==> src/rtl/pipe_hazard_ctrl_pkg.sv <==
// pipe_hazard_ctrl_pkg: FSM state encodings and shared constants for the hazard controller
package pipe_hazard_ctrl_pkg;
  localparam int XLEN = 32;
  localparam logic [4:0] ZERO_REG = 5'd0;
  typedef enum logic [1:0] {
    ST_RUN     = 2'd0,
    ST_MC_WAIT = 2'd1,
    ST_FLUSH   = 2'd2
  } state_t;
endpackage

==> src/rtl/pipe_hazard_ctrl_hazard_detect.sv <==
// pipe_hazard_ctrl_hazard_detect: load-use compare of ID sources (rs1/rs2 + read enables) against an EX load rd -> lu
module pipe_hazard_ctrl_hazard_detect
  import pipe_hazard_ctrl_pkg::*;
(
  input  logic       id_valid_i,
  input  logic [4:0] id_rs1_addr_i,
  input  logic [4:0] id_rs2_addr_i,
  input  logic       id_rs1_re_i,
  input  logic       id_rs2_re_i,
  input  logic       ex_valid_i,
  input  logic [4:0] ex_rd_addr_i,
  input  logic       ex_rd_we_i,
  input  logic       ex_is_load_i,
  output logic       lu
);
  assign lu = ex_valid_i & ex_is_load_i & ex_rd_we_i & (ex_rd_addr_i != ZERO_REG) & id_valid_i &
              ((id_rs1_re_i & (id_rs1_addr_i == ex_rd_addr_i)) | (id_rs2_re_i & (id_rs2_addr_i == ex_rd_addr_i)));
endmodule

==> src/rtl/pipe_hazard_ctrl.sv <==
// pipe_hazard_ctrl: stall/flush/bubble control for PC, IF/ID, ID/EX (load-use, EX redirect, multi-cycle EX) with timeout error pulse and stall counter
module pipe_hazard_ctrl
  import pipe_hazard_ctrl_pkg::*;
#(
  parameter int XLEN        = pipe_hazard_ctrl_pkg::XLEN,
  parameter int FLUSH_EXTRA = 1,
  parameter int MC_TIMEOUT  = 64,
  parameter int CNT_W       = 32
) (
  input  logic             clk_i,
  input  logic             rst_i,
  input  logic             id_valid_i,
  input  logic [4:0]       id_rs1_addr_i,
  input  logic [4:0]       id_rs2_addr_i,
  input  logic             id_rs1_re_i,
  input  logic             id_rs2_re_i,
  input  logic             ex_valid_i,
  input  logic [4:0]       ex_rd_addr_i,
  input  logic             ex_rd_we_i,
  input  logic             ex_is_load_i,
  input  logic             ex_mc_start_i,
  input  logic             ex_mc_done_i,
  input  logic             ex_br_taken_i,
  input  logic [XLEN-1:0]  ex_br_target_i,
  output logic             pc_stall_o,
  output logic             ifid_stall_o,
  output logic             ifid_flush_o,
  output logic             idex_stall_o,
  output logic             idex_bubble_o,
  output logic             pc_redirect_o,
  output logic [XLEN-1:0]  pc_target_o,
  output logic             mc_err_o,
  output logic [1:0]       state_o,
  output logic [CNT_W-1:0] stall_cnt_o
);
  localparam int TW = $clog2(MC_TIMEOUT + 1);
  localparam logic [TW-1:0] TO_MAX = TW'(MC_TIMEOUT);
  state_t state, nxt;
  logic [TW-1:0] to_cnt;
  logic [2:0] flush_cnt;
  logic [CNT_W-1:0] stall_cnt;
  logic mc_err, lu, run, br, mcs, lus, mws, fl, tmo;
  pipe_hazard_ctrl_hazard_detect u_hd (
    .id_valid_i    (id_valid_i),
    .id_rs1_addr_i (id_rs1_addr_i),
    .id_rs2_addr_i (id_rs2_addr_i),
    .id_rs1_re_i   (id_rs1_re_i),
    .id_rs2_re_i   (id_rs2_re_i),
    .ex_valid_i    (ex_valid_i),
    .ex_rd_addr_i  (ex_rd_addr_i),
    .ex_rd_we_i    (ex_rd_we_i),
    .ex_is_load_i  (ex_is_load_i),
    .lu            (lu)
  );
  always_ff @(posedge clk_i) begin
    if (rst_i) begin
      state     <= ST_RUN;
      to_cnt    <= '0;
      flush_cnt <= '0;
      mc_err    <= 1'b0;
      stall_cnt <= '0;
    end else begin
      state     <= nxt;
      to_cnt    <= (state == ST_MC_WAIT) ? to_cnt + TW'(1) : TW'(1);
      flush_cnt <= (state == ST_FLUSH) ? flush_cnt - 3'd1 : 3'(FLUSH_EXTRA);
      mc_err    <= tmo;
      if (pc_stall_o && stall_cnt != '1) stall_cnt <= stall_cnt + CNT_W'(1);
    end
  end
  always_comb begin
    nxt = state;
    if (state == ST_RUN)
      nxt = ex_br_taken_i ? ((FLUSH_EXTRA == 0) ? ST_RUN : ST_FLUSH)
          : (ex_mc_start_i & ~ex_mc_done_i) ? ST_MC_WAIT : ST_RUN;
    else if (state == ST_MC_WAIT)
      nxt = (ex_mc_done_i | (to_cnt == TO_MAX)) ? ST_RUN : ST_MC_WAIT;
    else if (state == ST_FLUSH)
      nxt = (flush_cnt == 3'd1) ? ST_RUN : ST_FLUSH;
    else
      nxt = ST_RUN;
  end
  // RUN priority is branch > multi-cycle start > load-use; a start with done already set suppresses load-use too
  always_comb begin
    run           = ~rst_i & (state == ST_RUN);
    br            = run & ex_br_taken_i;
    mcs           = run & ~ex_br_taken_i & ex_mc_start_i & ~ex_mc_done_i;
    lus           = run & ~ex_br_taken_i & ~ex_mc_start_i & lu;
    tmo           = ~rst_i & (state == ST_MC_WAIT) & ~ex_mc_done_i & (to_cnt == TO_MAX);
    mws           = ~rst_i & (state == ST_MC_WAIT) & ~ex_mc_done_i & (to_cnt != TO_MAX);
    fl            = ~rst_i & (state == ST_FLUSH);
    pc_stall_o    = mcs | lus | mws;
    ifid_stall_o  = mcs | lus | mws;
    idex_stall_o  = mcs | mws;
    ifid_flush_o  = br | fl;
    idex_bubble_o = br | lus | fl;
    pc_redirect_o = br;
    pc_target_o   = br ? ex_br_target_i : '0;
    mc_err_o      = ~rst_i & mc_err;
    state_o       = rst_i ? 2'd0 : state;
    stall_cnt_o   = rst_i ? '0 : stall_cnt;
  end
endmodule

==> config.mk <==
export PLATFORM = asap7
export DESIGN_NAME = pipe_hazard_ctrl
export DESIGN_NICKNAME = d
export VERILOG_FILES = /design/src/rtl/pipe_hazard_ctrl_pkg.sv /design/src/rtl/pipe_hazard_ctrl_hazard_detect.sv /design/src/rtl/pipe_hazard_ctrl.sv
export SDC_FILE = /design/constraint.sdc
export NUM_CORES = 1
export LEC_CHECK = 0
export BUFFER_PORTS_ARGS = -buffer_cell BUFx2_ASAP7_75t_R
export CAP_MARGIN = 5
export CORE_MARGIN = 1
export CORE_UTILIZATION = 35
export CORNER = WC
export CTS_CLUSTER_SIZE = 20
export DETAILED_ROUTE_END_ITERATION = 8
export SYNTH_ARGS = -nofsm -noshare
export SYNTH_HDL_FRONTEND = slang
export SYNTH_HIERARCHICAL = 1
export SYNTH_MINIMUM_KEEP_SIZE = 0
export SYNTH_SLANG_ARGS = --single-unit
==> constraint.sdc <==
# times in ps, capacitances in fF
create_clock -name clk_i -period 760 [get_ports clk_i]
set_clock_uncertainty 15 [all_clocks]
set_input_delay 76 -clock clk_i [delete_from_list [all_inputs] [get_ports clk_i]]
set_output_delay 76 -clock clk_i [all_outputs]
set_load 0.5 [all_outputs]
==> flow_summary_export.csv, run 1 <==
group,metric,value,unit
floorplanning,core,112.6,um2
pwr,p_sw_share,24.73,%
global_routing,use_m4,3.522,%
clocking,hold_buffers,0,
setup_path,cpMostUsedCell,"OR3x1",
floorplanning,start_util,35.99,%
timing,period_share,82.17,%
global_routing,grt_pass1_vias,3113,
pwr,p_int,0.07979,mW
pwr,peakVddDrop,0.0008769,V
place,placed_cells,519,
synthesis,yosysWarnings,33,
setup_path,cp-start-kind,"flip-flop",
global_routing,track_usage,6.725,%
synthesis,synth-seq-area-share,32.39,%
synthesis,ys_ff_latch,45,
synthesis,synthCells,332,
timing,min_period,624.5,ps
clocking,path_clk_slew,39,ps
pwr,pwr-share-comb,16.6,%
floorplanning,num_rows,39,
pwr,p_per_area,2082,mW/mm2
final_layout,areaGrowthSynthToFinish,26.77,%
timing,tns,0,ps
timing,slew_viol_final,0,
final_layout,instances_no_fill,527,
clocking,cts_tree,"done",
final_layout,fin_area,51.37,um2
global_routing,busiest_layer,"M2",
synthesis,ys_types,32,
clocking,clkSinkCount,45,
min_path,hold_path_class,"in2reg",
setup_path,cp_num_buf_inv,1,
timing,report.final.hold_viol_count,0,
clocking,clock_path_buffers,2,
global_routing,grt_pass1_wl,1460,um
pwr,p_clk_share,30.7,%
global_routing,grt_remaining_overflow,0,
clocking,cts_setup_buffers,0,
pwr,pwr-share-seq,52.8,%
setup_path,critPathKind,"reg2reg",
setup_path,cp_top_family,"simple AND/OR/NAND/NOR gates",
floorplanning,die-width,12.76,um
pwr,power,0.1070,mW
clocking,worstSkewPairLatency,84,ps
pwr,p_switching,0.02645,mW
place,routabilityCongestion,0.5543,
global_routing,grt_max_degree,36,
timing,slew_headroom,38.74,%
synthesis,synthTopCellsByArea,"DFFHQNx1 (32%), NOR2x1 (9.1%), AND2x2 (8.6%), AND3x1 (4.7%), OR3x1 (4.5%)",
route,wl,913,um
synthesis,netlist_area,40.52,um2
route,wl_per_cell,1.732,um
final_layout,fin_util,45.62,%
timing,hold_ws,10.28,ps
setup_path,cp_max_fo,12,
final_layout,antenna_cells,0,
setup_path,critPathCaptureType,"flip-flop",
route,first_pass_iters,3,
global_routing,grt_util_m2,15.12,%
setup_path,cp_cell_sequence,"OR5x2 > OR5x1 > OR3x1 > OAI21x1 > BUFx2 > OR3x1 > AND3x1",
place,placed_cell_area,50.51,um2
final_layout,mostFrequentLayoutCells,"BUFx2 (134), DFFHQNx1 (45), NOR2x1 (42)",
place,post-place-ws,143.4,ps
timing,worst_slack,135.5,ps
clocking,cts_resized,0,
timing,rsz0062_at_grt,"false",
timing,setup_viol,0,
global_routing,use_m3,12.16,%
synthesis,synth_top_area_share,32.39,%
setup_path,cp_slowest_cell,"DFFHQNx1",
final_layout,finalNetCount,506,
clocking,cts_buffers,5,
route,ant_nets,0,
place,numPortBuffers,130,
run,max_cap_viol_count,0,
floorplanning,fp.dieH,12.76,um
final_layout,drive_gt1_share,48.78,%
final_layout,layout_commonest_cell,"BUFx2",
status,status,"finished, final reports clean",
synthesis,yosys.area.top_type,"DFFHQNx1",
route,drtIter0Drc,56,
floorplanning,num_io_pins,131,
setup_path,arrival,674,ps
clocking,cts-root-buf,"BUFx4",
route,vias,3315,
clocking,htree_levels,2,
setup_path,crit_required,809,ps
route,viasPerCell,6.290,
timing,tightest_slew,196.0,ps
place,hpwlAfterDp,737.9,um
route,drc,0,
synthesis,avgSynthCellArea,0.1220,um2
floorplanning,die_area,162.8,um2
pwr,p_leak,713.5,nW
timing,max_clock_freq,1.601,GHz
setup_path,slowest_delay,123,ps
synthesis,synth_nets,390,
==> cell families (layout without fill, tap and decap cells) <==
group | after synthesis | after routing | share of synthesized area, %
xor gates and xnor gates | 15 | 15 | 6.225
AOI/OAI and AO/OA | 50 | 50 | 14.00
DFF | 45 | 45 | 32.39
and+or+nand+nor | 174 | 174 | 39.73
buffers and inverters | 48 | 165 | 7.665
==> worst min-delay path: cells and delay by family <==
kind | cells | cell delay (ps)
buffers and inverters | 2 | 35
and+or+nand+nor | 1 | 23
==> final cells by class <==
cell class | instances | area, um2
fill | 597 | 61.22
multi-input combinational | 239 | 24.29
sequential | 45 | 13.12
timing repair buffer | 135 | 9.856
tap | 78 | 2.274
inverter | 22 | 0.9623
clock buffer | 6 | 0.7144
clock inverter | 2 | 0.1458
==> power by group through the flow <==
| stage | clock network, mW | registers [mW] | logic, mW |
|---|---|---|---|
| final | 0.0328 | 0.0564 | 0.0177 |
| after global routing | 0.0350 | 0.0564 | 0.0187 |
| after CTS | 0.0337 | 0.0564 | 0.0180 |
| after detailed placement | 0 | 0.0588 | 0.0179 |
| after global placement | 0 | 0.0588 | 0.0178 |
| after floorplan | 0 | 0.0586 | 0.0107 |
==> per-layer routing <==
| layer | vias to the layer above | routed length (um) | part of all wire (%) |
|---|---|---|---|
| M1 | 1347 | - | - |
| M2 | 1713 | 368 | 40 |
| M3 | 198 | 392 | 43 |
| M4 | 57 | 113 | 12 |
| M5 | 0 | 38 | 4.2 |
| M6 | 0 | 0 | 0 |
| M7 | - | 0 | 0 |
==> registers in the layout, indices dropped and copies added, names as in the netlist <==
name,cells
flush_cnt,3
mc_err,1
state,2
to_cnt,7
stall_cnt,32
==> synth_stat cells (all sizes together) <==
cell / number
DFFHQN: 45
NOR2: 42
AND2: 40
BUF: 26
AND3: 22
INV: 22
OR3: 21
OAI21: 14
XNOR2: 13
AO21: 12
OR2: 11
OR4: 10
OA211: 9
NAND2: 8
OR5: 8
AND4: 7
OA21: 5
AOI21: 4
AND5: 2
AOI211: 2
NOR3: 2
OAI22: 2
XOR2: 2
AO32: 1
AOI221: 1
NAND3: 1
==> path summary, 6_finish.rpt <==
check,start,to,slack (ps),cells after the start
worst min-delay path,ex_mc_done_i,mc_err,10,3
worst min register to register,stall_cnt[19],stall_cnt[19],71,1
worst max register to register,stall_cnt[0],stall_cnt[24],135,7
worst max-delay path,stall_cnt[0],stall_cnt[24],135,7
Note: power is estimated with default switching activity, not from simulation.
==> inputs of run 2 (changes only) <==
Clock period 760 ps to 580 ps, I/O delays scaled along.
==> run 2 against run 1 <==
Effect of this change: utilization increased by 2.2 points; design area rose by 4.9%; highest routed layer unchanged; via count up 1.1%; worst setup slack got worse by 120 ps; sequential cell count stayed put; power up 40%; non-clock buffer count rose by 30; global-route usage increased by 0.15 points; critical endpoint is now stall_cnt[7].
==> flow_summary_export.csv, run 2 (synthesis gave the netlist of run 1 again) <==
group,metric,value,unit
final_layout,fill_cells,607,
route,drtIter0Drc,91,
timing,tns,0,ps
timing,rsz0062_at_grt,"false",
pwr,p_leak,767.4,nW
min_path,hold_path_class,"in2reg",
clocking,path_clk_slew,44,ps
global_routing,grt_remaining_overflow,0,
floorplanning,start_util,35.99,%
clocking,htree_levels,2,
min_path,whs_endpoint,"to_cnt[1]",
route,viasPerCell,6.014,
min_path,hold_start,"rst_i",
final_layout,drive_gt1_share,51.98,%
timing,min_period,561.5,ps
clocking,cts-root-buf,"BUFx4",
global_routing,grt_pass1_wl,1495,um
setup_path,reg2reg_depth,7,
pwr,p_int,0.1131,mW
clocking,cts_tree,"done",
clocking,clock_path_buffers,2,
final_layout,multi_input_area,24.29,um2
final_layout,largest_reg_flops,32,
floorplanning,die-width,12.76,um
final_layout,layout_commonest_cell,"BUFx2",
status,status,"finished, final reports clean",
final_layout,antenna_cells,0,
final_layout,finalNetCount,536,
clocking,clkSinkCount,45,
timing,tightest_slew,216.9,ps
route,wl,913,um
pwr,pwr-share-comb,15.9,%
floorplanning,num_rows,39,
setup_path,cp_max_fo,12,
run,max_cap_viol_count,0,
final_layout,mostFrequentLayoutCells,"BUFx2 (161), DFFHQNx1 (45), NOR2x1 (42)",
final_layout,areaGrowthSynthToFinish,32.92,%
timing,period_share,96.81,%
place,placed_cells,546,
timing,report.final.hold_viol_count,0,
place,numPortBuffers,130,
final_layout,fin_util,47.84,%
route,drc,0,
setup_path,crit_required,628,ps
setup_path,rrSetupSlack,18,ps
setup_path,cp-start-kind,"flip-flop",
pwr,peakVddDrop,0.001154,V
route,first_pass_iters,2,
route,wl_m3,398,um
pwr,p_clk_share,34.8,%
global_routing,grt_max_degree,39,
place,routabilityCongestion,0.5462,
setup_path,arrival,609,ps
route,wl_m4,112,um
global_routing,track_usage,6.874,%
final_layout,instances_no_fill,557,
route,wl_per_cell,1.639,um
global_routing,grt_pass1_vias,3220,
min_path,hold_depth,3,
floorplanning,fp.dieH,12.76,um
setup_path,timing.rr.start,"stall_cnt[19]",
final_layout,seqCellArea,13.12,um2
clocking,worstSkewPairLatency,85,ps
place,hpwlAfterDp,750.3,um
floorplanning,core,112.6,um2
timing,setup_viol,0,
floorplanning,num_io_pins,131,
final_layout,reg_top3,"stall_cnt: 32 flops, to_cnt: 7 flops, flush_cnt: 3 flops",
setup_path,startpoint,"stall_cnt[19]",
timing,slew_headroom,32.21,%
floorplanning,die_area,162.8,um2
timing,hold_ws,7.779,ps
setup_path,critPathCaptureType,"flip-flop",
pwr,p_per_area,2777,mW/mm2
setup_path,critPathKind,"reg2reg",
pwr,p_switching,0.03564,mW
timing,max_clock_freq,1.781,GHz
route,m2_length,365,um
route,ant_nets,0,
setup_path,timing.rr.end,"stall_cnt[7]",
timing,slew_viol_final,0,
route,vias,3350,
final_layout,top_register,"stall_cnt",
pwr,p_sw_share,23.83,%
pwr,pwr-share-seq,49.3,%
pwr,power,0.1496,mW
clocking,cts_buffers,5,
==> run 2: cell type report <==
cell class | count | area share [%]
clock buffers | 6 | 1.760
flip-flops and latches | 45 | 24.36
clock inverters | 2 | 0.3249
inverters | 22 | 1.787
repair buffers | 165 | 22.44
multi-input cells | 239 | 45.10
well taps | 78 | 4.223
==> run 2: power groups by stage <==
stage	Clock [mW]	Combinational (mW)	Sequential [mW]
floorplan	0	0.0138	0.0767
global placement	0	0.0237	0.0768
detailed placement	0	0.0238	0.0768
CTS	0.0532	0.0241	0.0737
global route	0.0557	0.0251	0.0737
finish	0.0521	0.0238	0.0737
==> run 2: metrics by stage <==
stage	worst slack, ps	cell area, um2
6_report	18.50	53.86
5_1_grt	0.8171	53.86
4_1_cts	18.41	53.79
3_5_place_dp	24.29	52.52
3_3_place_gp	28.68	52.52
2_1_floorplan	7.139	40.52
==> run 2: worst max path at each step <==
stage	depth (start not counted)	endpoint
floorplan	8	stall_cnt[20]
global placement	7	stall_cnt[10]
detailed placement	7	stall_cnt[10]
CTS	7	stall_cnt[7]
global route	7	stall_cnt[7]
finish	7	stall_cnt[7]
==> run 2: critical path: stages (launching register included) <==
cell	delay (ps)
DFFHQNx1	87
OR5x1	90
OR5x2	101
OR3x1	63
OAI21x1	49
BUFx3	63
OR3x1	33
AND3x1	38
==> run 2: what timing repair did <==
| item | CTS | global route |
|---|---|---|
| setup buffers | 0 | 1 |
| hold buffers | 2 | 0 |
| endpoints found under the hold margin | 2 | 0 |
| setup endpoints to repair | 0 | 1 |
| resized for setup | 0 | 0 |
==> run 2: per-layer routing <==
metal  track usage [%]  part of all wire (%)  vias to the layer above
M7                   0                     0                        -
M6                   0                     0                        0
M5               2.232                   4.1                        0
M4               3.352                    12                       55
M3               12.67                    44                      204
M2               15.64                    40                     1688
M1                   -                     -                     1403
